$ cat config.mk
export PLATFORM = asap7
export DESIGN_NAME = scroll_window_gen
export DESIGN_NICKNAME = d
export VERILOG_FILES = /design/src/rtl/scroll_window_gen_pkg.sv /design/src/rtl/scroll_window_gen_prescaler.sv /design/src/rtl/scroll_window_gen.sv
export SDC_FILE = /design/constraint.sdc
export NUM_CORES = 1
export LEC_CHECK = 0
export BUFFER_PORTS_ARGS = -buffer_cell BUFx2_ASAP7_75t_R
export CORE_ASPECT_RATIO = 0.5
export CORE_MARGIN = 1
export CORE_UTILIZATION = 60
export CORNER = TC
export CTS_CLUSTER_DIAMETER = 20
export DETAILED_ROUTE_END_ITERATION = 8
export PLACE_DENSITY = 0.78
export SLEW_MARGIN = 20
export SYNTH_ARGS = -nofsm -noshare
export SYNTH_HDL_FRONTEND = slang
export SYNTH_SLANG_ARGS = --single-unit
$ cat constraint.sdc
# times in ps, capacitances in fF
create_clock -name CLOCK_50 -period 1690 [get_ports CLOCK_50]
set_clock_uncertainty 10 [all_clocks]
set_input_delay 169 -clock CLOCK_50 [delete_from_list [all_inputs] [get_ports CLOCK_50]]
set_output_delay 169 -clock CLOCK_50 [all_outputs]
set_load 1 [all_outputs]
$ cat src/rtl/scroll_window_gen_pkg.sv
// Shared character codes, default message and timing constants for the scrolling
// window generator and its prescaler.
package scroll_window_gen_pkg;

    localparam int CH_H     = 0;
    localparam int CH_E     = 1;
    localparam int CH_L     = 2;
    localparam int CH_O     = 3;
    localparam int CH_BLANK = 4;

    localparam int DEFAULT_BOUND = 18000000;
    localparam int DEFAULT_LEN   = 8;
    localparam int WINDOW        = 8;

    // Power-up message "HELLO" followed by blanks; every slot past the text is blank.
    function automatic int default_char(input int idx);
        case (idx)
            0:       return CH_H;
            1:       return CH_E;
            2, 3:    return CH_L;
            4:       return CH_O;
            default: return CH_BLANK;
        endcase
    endfunction

endpackage

$ cat src/rtl/scroll_window_gen_prescaler.sv
// Free-running scroll prescaler: emits a registered one-cycle tick every BOUND
// unpaused clock cycles. Pause freezes the count without losing progress.
module scroll_window_gen_prescaler #(
    parameter int BOUND = 18000000,
    parameter int CNT_W = 32
) (
    input  logic clk,
    input  logic rst,
    input  logic pause,
    output logic tick
);

    logic [CNT_W-1:0] cnt;

    always_ff @(posedge clk or posedge rst) begin
        if (rst) begin
            cnt  <= '0;
            tick <= 1'b0;
        end else if (pause) begin
            tick <= 1'b0;
        end else if (cnt == CNT_W'(BOUND - 1)) begin
            cnt  <= '0;
            tick <= 1'b1;
        end else begin
            cnt  <= cnt + CNT_W'(1);
            tick <= 1'b0;
        end
    end

endmodule

$ cat src/rtl/scroll_window_gen.sv
// Message store plus scroll offset, presenting an 8-character window to the
// SSD decoder bank (slot 7 = HEX7, leftmost). Message wraps at its current length.
module scroll_window_gen
    import scroll_window_gen_pkg::*;
#(
    parameter int MSG_MAX = 16,
    parameter int CHAR_W  = 3,
    parameter int BOUND   = DEFAULT_BOUND,
    parameter int CNT_W   = 32
) (
    input  logic                       CLOCK_50,
    input  logic                       reset,
    input  logic                       dir,
    input  logic                       pause,
    input  logic                       clr,
    input  logic                       wr_stb,
    input  logic [CHAR_W-1:0]          wr_char,
    output logic [WINDOW*CHAR_W-1:0]   char_out,
    output logic [$clog2(MSG_MAX):0]   msg_len,
    output logic                       full,
    output logic                       tick
);

    localparam int IDX_W = $clog2(MSG_MAX);
    localparam int LEN_W = IDX_W + 1;

    logic [CHAR_W-1:0]         mem [MSG_MAX];
    logic [LEN_W-1:0]          len;
    logic [IDX_W-1:0]          offset;
    logic [IDX_W-1:0]          last_idx;
    logic [IDX_W-1:0]          win_idx;
    logic                      dir_meta;
    logic                      dir_s;
    logic                      step;
    logic                      empty;
    logic [WINDOW*CHAR_W-1:0]  window;

    scroll_window_gen_prescaler #(
        .BOUND (BOUND),
        .CNT_W (CNT_W)
    ) u_scroll_prescaler (
        .clk   (CLOCK_50),
        .rst   (reset),
        .pause (pause),
        .tick  (tick)
    );

    // The switch is asynchronous; both flops come out of reset as "shift left".
    always_ff @(posedge CLOCK_50 or posedge reset) begin
        if (reset) begin
            dir_meta <= 1'b1;
            dir_s    <= 1'b1;
        end else begin
            dir_meta <= dir;
            dir_s    <= dir_meta;
        end
    end

    assign empty    = (len == '0);
    assign full     = (len == LEN_W'(MSG_MAX));
    assign msg_len  = len;
    assign step     = tick & ~pause;
    // At len == MSG_MAX the low bits are zero, so this still wraps to MSG_MAX-1.
    assign last_idx = len[IDX_W-1:0] - IDX_W'(1);

    // clr beats a same-cycle write; a step and a write may coincide and the step sees the old len.
    always_ff @(posedge CLOCK_50 or posedge reset) begin
        if (reset) begin
            for (int i = 0; i < MSG_MAX; i++) begin
                mem[i] <= CHAR_W'(default_char(i));
            end
            len    <= LEN_W'(DEFAULT_LEN);
            offset <= '0;
        end else if (clr) begin
            len    <= '0;
            offset <= '0;
        end else begin
            if (wr_stb && !full) begin
                mem[len[IDX_W-1:0]] <= wr_char;
                len                 <= len + LEN_W'(1);
            end
            if (step && !empty) begin
                if (dir_s) begin
                    offset <= (offset == last_idx) ? '0 : offset + IDX_W'(1);
                end else begin
                    offset <= (offset == '0) ? last_idx : offset - IDX_W'(1);
                end
            end
        end
    end

    always_comb begin
        window  = '0;
        win_idx = offset;
        for (int k = 0; k < WINDOW; k++) begin
            if (empty) begin
                window[(WINDOW-1-k)*CHAR_W +: CHAR_W] = CHAR_W'(CH_BLANK);
            end else begin
                window[(WINDOW-1-k)*CHAR_W +: CHAR_W] = mem[win_idx];
            end
            win_idx = (win_idx == last_idx) ? '0 : win_idx + IDX_W'(1);
        end
    end

    always_ff @(posedge CLOCK_50 or posedge reset) begin
        if (reset) begin
            for (int k = 0; k < WINDOW; k++) begin
                char_out[(WINDOW-1-k)*CHAR_W +: CHAR_W] <= CHAR_W'(default_char(k));
            end
        end else begin
            char_out <= window;
        end
    end

endmodule

### Yosys cells after proc, flatten, opt, wreduce, memory -nomap -nowiden

Cells that the tools add are included.

| storage, ports and cells | value |
|---|---|
| logic and storage cells | 126 |
| flip-flop bits (word level) | 116 |
| output and inout bits | 31 |

| cells by class | value |
|---|---|
| magnitude comparators | 10 |
| equality and inequality tests | 9 |
| mux-type cells | 51 |
| bitwise gates (word level) | 12 |
| reduce and logical (&&, ||, !) cells | 10 |
| add/sub/neg operators | 11 |

Operator list:

| operator | count |
|---|---|
| $bmux W3 S4 | 8 |
| $mux W3 | 25 |
| $bwmux W48 | 1 |
| $ge A5 B5 Y1 const B | 9 |
| $not A4 Y5 | 9 |
| $mux W4 | 11 |
| $add A32 B1 Y32 const B | 1 |
| $eq A32 B25 Y1 const B | 1 |
| $mux W32 | 1 |
| $add A4 B1 Y4 const B | 7 |
| $eq A4 B4 Y1 | 7 |
| $demux W3 S4 | 1 |
| $mux W5 | 2 |
| $sub A4 B1 Y4 const B | 2 |
| $add A5 B1 Y5 const B | 1 |
| $eq A5 B5 Y1 const B | 1 |
| $logic_not A5 Y1 | 1 |
| $lt A5 B1 Y1 const B | 1 |
| $logic_not A4 Y1 | 1 |
| $reduce_bool A2 Y1 | 2 |
| $logic_and A1 B1 Y1 | 3 |
| $logic_not A1 Y1 | 2 |
| $mux W1 | 2 |
| $not A1 Y1 | 2 |
| other kinds (2) | 2 |

### Longest topological paths before layout

Gate-level depths: netlist of run 1.

| depth | value |
|---|---|
| depth after elaboration | 20 |
| gate-level depth with buffers | 25 |

### By module

A second synthesis of run 1 with hierarchy kept.

| unflattened totals | value |
|---|---|
| cell total of the unflattened synthesis | 1294 |
| area, all modules | 160.278 um^2 |

By module, submodules not included:

| module | cells an instance | sequential area each (um^2) | times used | area each (um^2) |
|---|---|---|---|---|
| scroll_window_gen | 1161 | 31.464 | 1 | 137.169 |
| scroll_window_gen_prescaler | 133 | 12.510 | 1 | 23.109 |

### Least setup slack after synthesis of run 1

Ideal clock, no wire load.

| timing path | value |
|---|---|
| path type | reg-to-reg |
| start | register len[1], in the netlist msg_len[1] |
| end | register char_out[2] |
| arrival time | 809.5 ps |
| setup slack | 845.2 ps |
| cell stages (with the launch flop) | 25 |
| setup time | 25.3 ps |
| required time | 1654.7 ps |
| cells stage by stage | DFFASRHQNx1 -> BUFx6f -> AND3x1 -> BUFx6f -> XNOR2x2 -> XNOR2x1 -> AO33x2 -> OA221x2 -> NAND3x1 -> BUFx6f -> AND3x1 -> XNOR2x2 -> OR5x1 -> AOI221x1 -> OA211x2 -> BUFx4f -> AND4x1 -> NOR3x1 -> OR3x2 -> AND2x2 -> OA21x2 -> BUFx3 -> AO221x1 -> AO32x1 -> AOI22x1 |

| between the ends | value |
|---|---|
| longest elaborated chain between the ends | 20 |

RTL lines:

| item | RTL line | RTL |
|---|---|---|
| start, declared | scroll_window_gen.sv:28 | `logic [LEN_W-1:0] len;` |
| start signal, assigned | scroll_window_gen.sv:72 | `len <= LEN_W'(DEFAULT_LEN);` |
| start signal, assigned | scroll_window_gen.sv:80 | `len <= len + LEN_W'(1);` |
| $sub A4 B1 Y4 | scroll_window_gen.sv:64 | `assign last_idx = len[IDX_W-1:0] - IDX_W'(1);` |
| $eq A4 B4 Y1 | scroll_window_gen.sv:101 | `win_idx = (win_idx == last_idx) ? '0 : win_idx + IDX_W'(1);` |
| $mux W4 | scroll_window_gen.sv:101 |  |
| $add A4 B1 Y4 / $eq A4 B4 Y1 (equally long branches) | scroll_window_gen.sv:101 |  |
| $mux W4 | scroll_window_gen.sv:101 |  |
| $add A4 B1 Y4 / $eq A4 B4 Y1 (equally long branches) | scroll_window_gen.sv:101 |  |
| $mux W4 | scroll_window_gen.sv:101 |  |
| $add A4 B1 Y4 / $eq A4 B4 Y1 (equally long branches) | scroll_window_gen.sv:101 |  |
| [... 4 more ...] | - |  |
| $mux W4 | scroll_window_gen.sv:101 |  |
| $add A4 B1 Y4 / $eq A4 B4 Y1 (equally long branches) | scroll_window_gen.sv:101 |  |
| $mux W4 | scroll_window_gen.sv:101 |  |
| $not A4 Y5 (not written as such) | scroll_window_gen.sv:99 | `window[(WINDOW-1-k)*CHAR_W +: CHAR_W] = mem[win_idx];` |
| $bmux W3 S4 | scroll_window_gen.sv:99 |  |
| $mux W3 (not written as such) (2 in series) | scroll_window_gen.sv:99 |  |
| $mux W3 (*) | scroll_window_gen.sv:96 | `if (empty) begin` |
| named net window[2] | scroll_window_gen.sv:36 | `logic [WINDOW*CHAR_W-1:0] window;` |
| end signal, assigned by index | scroll_window_gen.sv:108 | `char_out[(WINDOW-1-k)*CHAR_W +: CHAR_W] <= CHAR_W'(default_char(k));` |
| end signal, assigned | scroll_window_gen.sv:111 | `char_out <= window;` |
| end, declared | scroll_window_gen.sv:18 | `output logic [WINDOW*CHAR_W-1:0] char_out,` |

Mark *: on every way through the listed nets, which the timed path passes. The rest lies on a longest branch. The select of a mux whose other input is x is not followed.
A chain may end at the register's enable or synchronous reset.

### Final worst setup path of run 1

| timing path | value |
|---|---|
| start | register len[0], in the netlist msg_len[0] |
| end | register char_out[0] |

The elaborated chain is that of the path after synthesis.

==> results of run 1 <==
## synth_stat cells, types with 2 or more instances
cell type | instances | area [um2]
AO21x1 | 119 | 10.4
DFFASRHQNx1 | 116 | 44.0
NAND2x1 | 109 | 9.54
AND2x2 | 95 | 8.31
BUFx2 | 95 | 6.93
OA21x2 | 84 | 8.57
OA211x2 | 83 | 9.68
INVx1 | 75 | 3.28
OR3x1 | 68 | 5.95
AND3x1 | 67 | 5.86
AO221x1 | 50 | 7.29
NOR2x1 | 36 | 3.15
OAI21x1 | 29 | 3.38
OR2x2 | 27 | 2.36
XOR2x2 | 23 | 3.69
AOI21x1 | 21 | 2.45
XNOR2x2 | 21 | 3.37
AO32x1 | 15 | 1.75
OA22x2 | 14 | 2.04
OR4x1 | 13 | 1.33
AND4x1 | 11 | 1.12
AO222x2 | 8 | 1.40
AOI221x1 | 8 | 1.63
BUFx6f | 8 | 1.17
BUFx3 | 6 | 0.525
AND5x1 | 5 | 0.583
AO31x2 | 5 | 1.17
AOI22x1 | 5 | 0.729
AOI211x1 | 4 | 0.700
NAND2x2 | 4 | 0.583
OA31x2 | 4 | 0.875
XNOR2x1 | 4 | 0.700
AO22x1 | 3 | 0.394
NAND3x1 | 3 | 0.481
NOR3x1 | 3 | 0.481
OAI22x1 | 3 | 0.437
OR5x1 | 3 | 0.350
AO211x2 | 2 | 0.467
AO33x2 | 2 | 0.292
BUFx4f | 2 | 0.233
OA33x2 | 2 | 0.292
OR3x2 | 2 | 0.204
## stage by stage
stage | utilization, % | hold slack, ps
2_1_floorplan | - | 36.6
3_3_place_gp | 61.9 | 37.8
3_5_place_dp | 62.0 | 37.6
4_1_cts | 64.7 | 33.4
5_1_grt | 64.8 | 29.8
6_report | 64.8 | 26.5
## logic make-up (layout without fill, tap and decap cells)
family | count (synthesis) | in the layout | synth area share (%)
flops | 116 | 116 | 27.7
xor+xnor | 48 | 48 | 4.88
buf+inv | 186 | 155 | 7.63
simple gates | 448 | 448 | 25.5
other cells | 1 | 116 | 0.0275
compound gates | 464 | 464 | 34.3
## cell type report
class                      instances  area (um2)  share of cell area, %
clock buffer                      24        6.36                   3.77
sequential                       116        44.0                   26.1
tie                              116        5.07                   3.01
clock inverter                     7       0.554                  0.328
tap                               84        2.45                   1.45
timing repair buffer              49        4.24                   2.51
multi-input combinational        960         103                   60.9
inverter                          75        3.31                   1.96
## state kept, by name (all words and copies together) (netlist names)
name,flops
offset,4
msg_len,5
dir_meta,1
dir_s,1
char_out,24
mem,48
u_scroll_prescaler.tick,1
u_scroll_prescaler.cnt,32
## per-layer routing
metal / GRT usage, % / vias to the layer above
M7: 0 / -
M6: 0 / 0
M5: 3.22 / 12
M4: 7.37 / 190
M3: 29.9 / 1566
M2: 37.7 / 7226
M1: - / 4624
## where the power goes
group          switching, W  total (W)  internal, W
clock network     0.0000402   0.000121    0.0000808
logic             0.0000625   0.000124    0.0000617
registers         0.0000172  0.0000990    0.0000818
## path summary, 6_finish.rpt
check                      depth (start not counted)                                     end
setup / recovery                                  17                   char_out[0]$_DFF_PP0_
hold / removal                                     1                         dir_s$_DFF_PP1_
hold reg to reg                                    1                         dir_s$_DFF_PP1_
min in group asynchronous                          2  u_scroll_prescaler.cnt[12]$_DFFE_PP0N_
setup reg to reg                                  17                   char_out[0]$_DFF_PP0_
max in group asynchronous                          4                      mem[5]$_DFFE_PP1P_
## cell usage in the layout, fill, tap and decap left out, types with 16 or more instances in the layout
cell type    instances
AND2x2              95
AND3x1              67
AO21x1             119
AO221x1             50
AOI21x1             21
BUFx16f             16
BUFx2               41
DFFASRHQNx1        116
INVx1               74
NAND2x1            109
NOR2x1              36
OA211x2             83
OA21x2              84
OAI21x1             29
OR2x2               27
OR3x1               68
TIEHIx1            116
XNOR2x2             21
XOR2x2              23
==> run_results.csv, run 1 <==
group,metric,value,unit
drt,drt-wirelength-per-cell,3.12,um
die,core_area,260,um2
drt,top_layer,"M6",
pwr,leakage,146,nW
sta,slew_headroom,29.1,%
worst_setup_path,crit_start,"msg_len[0]$_DFFE_PP0P_",
worst_setup_path,arrival,1273,ps
die,io_pins,40,
die,core.rowCount,42,
pwr,peakVddDrop,1200,uV
drt,wl_m4,839,um
min_path,hold_start,"dir_meta$_DFF_PP1_",
yosys,ys_warn_count,1,
placement,place_congestion,0.686,
drt,vias,13618,
yosys,ys.flop_type,"DFFASRHQNx1",
sta,max_freq,823,MHz
clock_network,htree_levels,4,
placement,post-dp-hpwl,3100,um
drt,vias_per_cell,9.52,
global_route,grt_overflow,0,
worst_setup_path,cp_slowest_stage_delay,128,ps
yosys,synth.avg_cell_area,0.126,um2
worst_setup_path,cp_max_fo,29,
worst_setup_path,cp_common_cell,"AO32x1",
yosys,synthCells,1263,
drt,wl_m2,1460,um
job,drv_cap,0,
yosys,synth.yosys.seq_area_share,27.7,%
clock_network,clk_latency,102,ps
placement,dp.cells,1399,
sta,hold_viol,0,
die,fp.dieH,13.5,um
layout,drive_above_1_share,34.3,%
sta,tightest_slew,227,ps
clock_network,cts_tree,"done",
layout,synthToLayoutAreaGrowth,6.18,%
sta,layout_min_cycle_time,1215,ps
global_route,grt_pass1_vias,11628,
sta,rsz0062_at_grt,"no",
global_route,grt_pass1_wl,6540,um
drt,route.detailed.drc,0,
clock_network,ctsResizeCount,0,
drt,drt_wl_total,4470,um
worst_setup_path,timing.rr.start,"msg_len[0]$_DFFE_PP0P_",
worst_setup_path,cp_cell_sequence,"AND3x1 -> XNOR2x2 -> XNOR2x2 -> AND2x4 -> OA221x2 -> NAND3x1 -> AO32x1 -> NAND3x1 -> AO32x1 -> NAND2x1 -> AND2x2 -> AO21x1 -> OA31x2 -> AO21x1 -> AOI221x1 -> OA33x2 -> AO32x1",
yosys,async_reset_ff_share,100,%
worst_setup_path,reg2reg_setup_slack,475,ps
drt,ant_nets,0,
clock_network,cts_setup_buffers,0,
worst_setup_path,cp-start-kind,"flop",
yosys,synth_seq_cells,116,
min_path,hp-class,"flop to flop",
sta,period_share,71.9,%
layout,stdcell_count,1431,
worst_setup_path,cpMaxStageDelayCell,"DFFASRHQNx1",
sta,timing.setup.tns,0,ps
layout,final_nets,1344,
drt,drt_iter0_markers,543,
worst_setup_path,cp_top_family,"compound AO/OA/AOI/OAI gates",
global_route,grtUsageTotal,15.9,%
clock_network,cts_root_buf,"BUFx8",
worst_setup_path,cp.buffers_inverters,0,
die,dieWidth,25.0,um
worst_setup_path,setup.worst_path.class,"flop to flop",
placement,portBuffers,39,
clock_network,ctsHoldBuffers,0,
die,start_util,61.1,%
pwr,powerDensity,2040,nW/um2
drt,first_pass_iters,4,
sta,drv_slew,0,
die,die_area,338,um2
pwr,power,0.000344,W
clock_network,cts_buffer_depth,2,
placement,place_area,161,um2
clock_network,cts_inserted_buffers,17,
worst_setup_path,cp-end-kind,"flop",
layout,diodes,0,
sta,setup_violations,0,
drt,dr_wl_m3,2040,um
yosys,syn-cell-area,159,um2
worst_setup_path,crit_required,1747,ps
clock_network,clk_pin_slew,14,ps
layout,fillers,1304,
global_route,grt_start_max_net_pins,88,
placement,place_ws,538,ps
clock_network,clock_sinks,116,
layout,final_cell_area,169,um2
sta,setup_slack,475,ps
yosys,ys_types,48,
status,status,"finished clean",
No activity file was read; power rests on OpenSTA's default activity.
==> run 2, diff against run 1 <==
==> constraint.sdc (replaced) <==
# times in ps, capacitances in fF
create_clock -name CLOCK_50 -period 1120 [get_ports CLOCK_50]
set_clock_uncertainty 10 [all_clocks]
set_input_delay 112 -clock CLOCK_50 [delete_from_list [all_inputs] [get_ports CLOCK_50]]
set_output_delay 112 -clock CLOCK_50 [all_outputs]
set_load 1 [all_outputs]
==> run 2 against run 1 <==
  * Cell area grew 0.47%
  * Combinational power grew 52%
  * Clock-buffer cell count fell by 6
  * Non-clock buffer count increased by 5
  * Die area unchanged
  * Final cell count grew 0.42%
  * Register-to-register slack got worse by 420 ps
  * First-iteration DRC count increased by 1.5%
  * Sequential cell count unchanged
  * Largest power group unchanged
  * Highest routed layer is now M7
==> run_results.csv, run 2 (synthesis gave the netlist of run 1 again) <==
group,metric,value,unit
layout,regMostFlops,"mem",
global_route,grt_pass1_wl,6540,um
placement,post-dp-hpwl,3160,um
layout,fillers,1344,
clock_network,cts_setup_buffers,0,
worst_setup_path,crit_required,1182,ps
sta,rsz0062_at_grt,"no",
drt,ant_nets,0,
worst_setup_path,cpMaxStageDelayCell,"AO32x1",
global_route,grtUsageTotal,15.9,%
sta,drv_slew,0,
die,fp.dieH,13.5,um
layout,largest_register_ffs,48,
sta,timing.setup.tns,0,ps
layout,final_common_cell,"AO21x1",
clock_network,clock_sinks,116,
sta,period_share,95.5,%
drt,vias_per_cell,9.52,
drt,route.detailed.drc,0,
sta,hold_viol,0,
die,core.rowCount,42,
min_path,hold_start,"dir",
layout,final_nets,1349,
job,drv_cap,0,
min_path,min_to,"dir_meta$_DFF_PP1_",
layout,synthToLayoutAreaGrowth,6.67,%
worst_setup_path,cp-start-kind,"flop",
clock_network,clk_latency,82,ps
drt,first_pass_iters,4,
pwr,peakVddDrop,1630,uV
clock_network,cts_root_buf,"BUFx8",
sta,slew_headroom,30.3,%
die,die_area,338,um2
drt,drt_wl_total,4470,um
drt,vias,13685,
status,status,"finished clean",
layout,seq_area,44.0,um2
worst_setup_path,cp_common_cell,"AO32x1",
worst_setup_path,ff2ff_path_depth,20,
sta,layout_min_cycle_time,1070,ps
worst_setup_path,cp-end-kind,"flop",
global_route,grt_start_max_net_pins,47,
clock_network,cts_tree,"done",
layout,diodes,0,
layout,final_cell_mix,"AO21x1 (119), DFFASRHQNx1 (116), TIEHIx1 (116), NAND2x1 (109), AND2x2 (95)",
global_route,grt_overflow,0,
layout,multiInputGateArea,103,um2
sta,tightest_slew,223,ps
clock_network,htree_levels,4,
drt,drt_iter0_markers,551,
placement,portBuffers,39,
min_path,hold_depth,1,
clock_network,ctsHoldBuffers,0,
die,io_pins,40,
clock_network,cts_inserted_buffers,17,
global_route,grt_pass1_vias,11466,
clock_network,cts_buffer_depth,2,
worst_setup_path,timing.rr.start,"msg_len[1]$_DFFE_PP0P_",
sta,max_freq,935,MHz
layout,drive_above_1_share,34.6,%
die,start_util,61.1,%
worst_setup_path,arrival,1131,ps
die,dieWidth,25.0,um
pwr,powerDensity,3060,nW/um2
worst_setup_path,reg2reg_to,"char_out[1]$_DFF_PP0_",
worst_setup_path,setup.worst_path.class,"flop to flop",
layout,largestRegisters,"mem (48), u_scroll_prescaler.cnt (32), char_out (24)",
layout,final_util,65.1,%
worst_setup_path,cp_cell_sequence,"AND3x1 -> XNOR2x2 -> XNOR2x2 -> AND2x4 -> OA221x2 -> NAND3x1 -> BUFx3 -> AND5x1 -> OR3x1 -> AO32x1 -> AOI221x1 -> OA211x2 -> AO221x1 -> XNOR2x1 -> AO32x1 -> BUFx3 -> AND2x2 -> AOI221x1 -> OA33x2 -> AO32x1",
die,core_area,260,um2
clock_network,ctsResizeCount,0,
worst_setup_path,cp_slowest_stage_delay,118,ps
drt,drt-wirelength-per-cell,3.11,um
pwr,leakage,146,nW
worst_setup_path,cp_max_fo,32,
sta,setup_violations,0,
clock_network,clk_pin_slew,13,ps
placement,place_congestion,0.695,
sta,hold_slack,22.8,ps
worst_setup_path,reg2reg_setup_slack,50,ps
min_path,hp-class,"input pin to flop",
run 2: cell count changes in the layout (fill, tap and decap cells not counted), sizes merged:
| cell | change |
|---|---|
| INV | +3 |
| CKINVDC | +4 |
| BUF | -1 |
run 2: layer usage:
layer | global-route usage (%) | routed length, um
M4 | 7.55 | 866
M6 | 0.278 | 14
M7 | 0 | 1
M5 | 4.03 | 161
M3 | 29.0 | 1980
M2 | 37.7 | 1450
run 2: worst max path at each step:
stage	cells past startpoint	startpoint	to
floorplan	24	msg_len[1]$_DFFE_PP0P_	char_out[2]$_DFF_PP1_
global placement	20	msg_len[1]$_DFFE_PP0P_	char_out[1]$_DFF_PP0_
detailed placement	20	msg_len[1]$_DFFE_PP0P_	char_out[1]$_DFF_PP0_
CTS	20	msg_len[1]$_DFFE_PP0P_	char_out[1]$_DFF_PP0_
global route	20	msg_len[1]$_DFFE_PP0P_	char_out[1]$_DFF_PP0_
finish	20	msg_len[1]$_DFFE_PP0P_	char_out[1]$_DFF_PP0_
run 2: per-stage QoR:
stage,cell area (um2),power (W),instances,setup WS [ps]
6_report,170,0.000519,1437,50.3
5_1_grt,170,0.000532,1437,28.1
4_1_cts,170,0.000516,1437,62.5
3_5_place_dp,162,0.000334,1405,76.1
3_3_place_gp,162,0.000331,1405,95.7
2_1_floorplan,164,0.000312,1378,275
run 2: final cells by class:
type                       instances  share of cell area [%]
timing repair buffer              54                    2.45
multi-input combinational        960                    60.6
clock inverter                    14                    1.36
tap                               84                    1.45
inverter                          75                    1.95
tie                              116                    2.99
sequential                       116                    25.9
clock buffer                      18                    3.23
run 2: critical path: cells and delay by family (launching register included):
kind	cells	cell delay, ps
compound gates	9	471
xor+xnor	3	154
buf+inv	2	99
flops	1	92
simple gates	6	217
run 2: power breakdown:
group / total, W / switching, W / internal, W
logic: 0.000188 / 0.0000948 / 0.0000926
registers: 0.000149 / 0.0000253 / 0.000123
clock network: 0.000182 / 0.0000709 / 0.000112
total: 0.000519 / 0.000191 / 0.000328
==> run 3, diff against run 2 <==
--- a/config.mk
+++ b/config.mk
@@ -13,6 +13,7 @@
 export CTS_CLUSTER_DIAMETER = 20
 export DETAILED_ROUTE_END_ITERATION = 8
 export PLACE_DENSITY = 0.78
+export RECOVER_POWER = 100
 export SLEW_MARGIN = 20
 export SYNTH_ARGS = -nofsm -noshare
 export SYNTH_HDL_FRONTEND = slang
==> run 3 against run 2 <==
  * Die area unchanged
  * Critical path depth unchanged
  * Utilization decreased by 0.073 points
  * Register-to-register slack got worse by 13 ps
  * Sequential share of layout area about the same
  * Maximum frequency decreased by 1.2%
  * Highest routed layer is now M6
  * Worst hold slack improved by 0.12 ps
==> run_results.csv, run 3 (synthesis gave the netlist of run 1 again) <==
group,metric,value,unit
placement,place_area,162,um2
global_route,grt_overflow,0,
clock_network,ctsHoldBuffers,0,
global_route,grt_pass1_vias,11466,
global_route,grtUsageTotal,15.9,%
min_path,hold_depth,1,
global_route,grt_pass1_wl,6540,um
worst_setup_path,reg2reg_setup_slack,37,ps
clock_network,cts_inserted_buffers,17,
layout,final_cell_mix,"AO21x1 (119), DFFASRHQNx1 (116), TIEHIx1 (116), NAND2x1 (109), AND2x2 (95)",
clock_network,clk_pin_slew,13,ps
die,core.rowCount,42,
layout,final_common_cell,"AO21x1",
layout,synthToLayoutAreaGrowth,6.55,%
layout,drive_above_1_share,34.5,%
placement,place_ws,76.1,ps
drt,drt_iter0_markers,669,
job,drv_cap,0,
pwr,power.internal,0.000327,W
pwr,power,0.000519,W
pwr,power_frac_seq,28.7,%
clock_network,cts_root_buf,"BUFx8",
drt,first_pass_iters,6,
clock_network,cts_tree,"done",
drt,vias,13587,
die,fp.dieH,13.5,um
drt,wl_m2,1400,um
layout,diodes,0,
sta,max_freq,923,MHz
drt,drt_wl_total,4480,um
sta,tightest_slew,262,ps
clock_network,ctsResizeCount,0,
clock_network,clk_latency,82,ps
pwr,leakage,145,nW
worst_setup_path,cp_top_family,"compound AO/OA/AOI/OAI gates",
drt,dr_wl_m3,1980,um
die,start_util,61.1,%
die,die_area,338,um2
drt,wl_m4,915,um
pwr,power_switching,0.000191,W
worst_setup_path,reg2reg_to,"char_out[1]$_DFF_PP0_",
sta,rsz0062_at_grt,"no",
sta,period_share,96.7,%
clock_network,htree_levels,4,
pwr,p_comb_share,36.1,%
drt,drt-wirelength-per-cell,3.12,um
layout,largest_register_ffs,48,
pwr,powerDensity,3060,nW/um2
sta,timing.setup.tns,0,ps
drt,ant_nets,0,
placement,portBuffers,39,
placement,place_congestion,0.695,
sta,hold_viol,0,
layout,final_nets,1349,
worst_setup_path,cp_slowest_stage_delay,118,ps
clock_network,clock_sinks,116,
status,status,"finished clean",
placement,post-dp-hpwl,3160,um
worst_setup_path,cp-end-kind,"flop",
sta,drv_slew,0,
layout,regMostFlops,"mem",
worst_setup_path,cp-start-kind,"flop",
worst_setup_path,cp.buffers_inverters,2,
pwr,clkPwrFrac,35.2,%
global_route,grt_start_max_net_pins,47,
die,io_pins,40,
worst_setup_path,crit_required,1181,ps
sta,setup_slack,36.9,ps
worst_setup_path,cp_cell_sequence,"AND3x1 -> XNOR2x2 -> XNOR2x2 -> AND2x4 -> OA221x2 -> NAND3x1 -> BUFx2 -> AND5x1 -> OR3x1 -> AO32x1 -> AOI221x1 -> OA211x2 -> AO221x1 -> XNOR2x1 -> AO32x1 -> BUFx3 -> AND2x2 -> AOI221x1 -> OA33x2 -> AO32x1",
min_path,hp-class,"input pin to flop",
pwr,peakVddDrop,1630,uV
layout,largestRegisters,"mem (48), u_scroll_prescaler.cnt (32), char_out (24)",
sta,setup_violations,0,
layout,final_cell_area,169,um2
worst_setup_path,setup.worst_path.class,"flop to flop",
drt,vias_per_cell,9.46,
clock_network,cts_setup_buffers,0,
worst_setup_path,arrival,1144,ps
pwr,switching_share,36.8,%
worst_setup_path,timing.rr.start,"msg_len[1]$_DFFE_PP0P_",
sta,layout_min_cycle_time,1083,ps
sta,slew_headroom,18.2,%
min_path,hold_start,"dir",
min_path,min_to,"dir_meta$_DFF_PP1_",
die,dieWidth,25.0,um
worst_setup_path,cp_max_fo,32,
drt,route.detailed.drc,0,
worst_setup_path,ff2ff_path_depth,20,
die,core_area,260,um2
worst_setup_path,cp_common_cell,"AO32x1",
worst_setup_path,cpMaxStageDelayCell,"AO32x1",
clock_network,cts_buffer_depth,2,
layout,fillers,1347,
-- run 3: changes by cell type in the layout (fill, tap and decap cells not counted) --
| cell | change |
|---|---|
| BUFx2 | +11 |
| BUFx3 | -11 |
| INVx1 | +1 |
| INVx3 | -1 |
-- run 3: area by class of cell --
class                   instances  area (um2)  area share [%]
inverters                      75        3.28            1.94
tie cells                     116        5.07            3.00
well taps                      84        2.45            1.45
multi-input cells             960         103            60.7
flip-flops and latches        116        44.0            26.0
repair buffers                 54        3.99            2.36
clock inverters                14        2.30            1.36
clock buffers                  18        5.48            3.24
-- run 3: power by group through the flow --
stage	clock (W)	sequential (W)	combinational [W]
floorplan	0	0.000138	0.000174
global placement	0	0.000149	0.000182
detailed placement	0	0.000149	0.000184
CTS	0.000183	0.000148	0.000185
global route	0.000188	0.000149	0.000194
finish	0.000182	0.000149	0.000187
-- run 3: how the worst max path moves through the flow --
stage	startpoint	endpoint	cells after the start
CTS	msg_len[1]$_DFFE_PP0P_	char_out[1]$_DFF_PP0_	20
floorplan	msg_len[1]$_DFFE_PP0P_	char_out[2]$_DFF_PP1_	24
global route	msg_len[1]$_DFFE_PP0P_	char_out[1]$_DFF_PP0_	20
global placement	msg_len[1]$_DFFE_PP0P_	char_out[1]$_DFF_PP0_	20
finish	msg_len[1]$_DFFE_PP0P_	char_out[1]$_DFF_PP0_	20
detailed placement	msg_len[1]$_DFFE_PP0P_	char_out[1]$_DFF_PP0_	20
-- run 3: worst reg2reg max path: cells and delay by family, from the launching register on --
family	cells	stage delay [ps]
AO/OA/AOI/OAI	9	473
buffers and inverters	2	113
XOR/XNOR	3	158
flip-flops	1	92
AND/OR/NAND/NOR	6	227
-- run 3: stage by stage --
stage / hold WS, ps / instances / utilization (%)
5_1_grt: 19.1 / 1437 / 65.1
3_5_place_dp: 37.7 / 1405 / 62.1
4_1_cts: 14.1 / 1437 / 65.1
6_report: 22.9 / 1437 / 65.1
3_3_place_gp: 37.1 / 1405 / 62.1
2_1_floorplan: 36.6 / 1378 / -
-- run 3: routing by layer --
metal	GRT usage, %	up-vias	share of wire, %
M7	0	-	0
M6	0.278	0	0.56
M5	4.03	12	3.8
M4	7.55	201	20
M3	29.0	1626	44
M2	37.7	7113	31
M1	-	4635	-
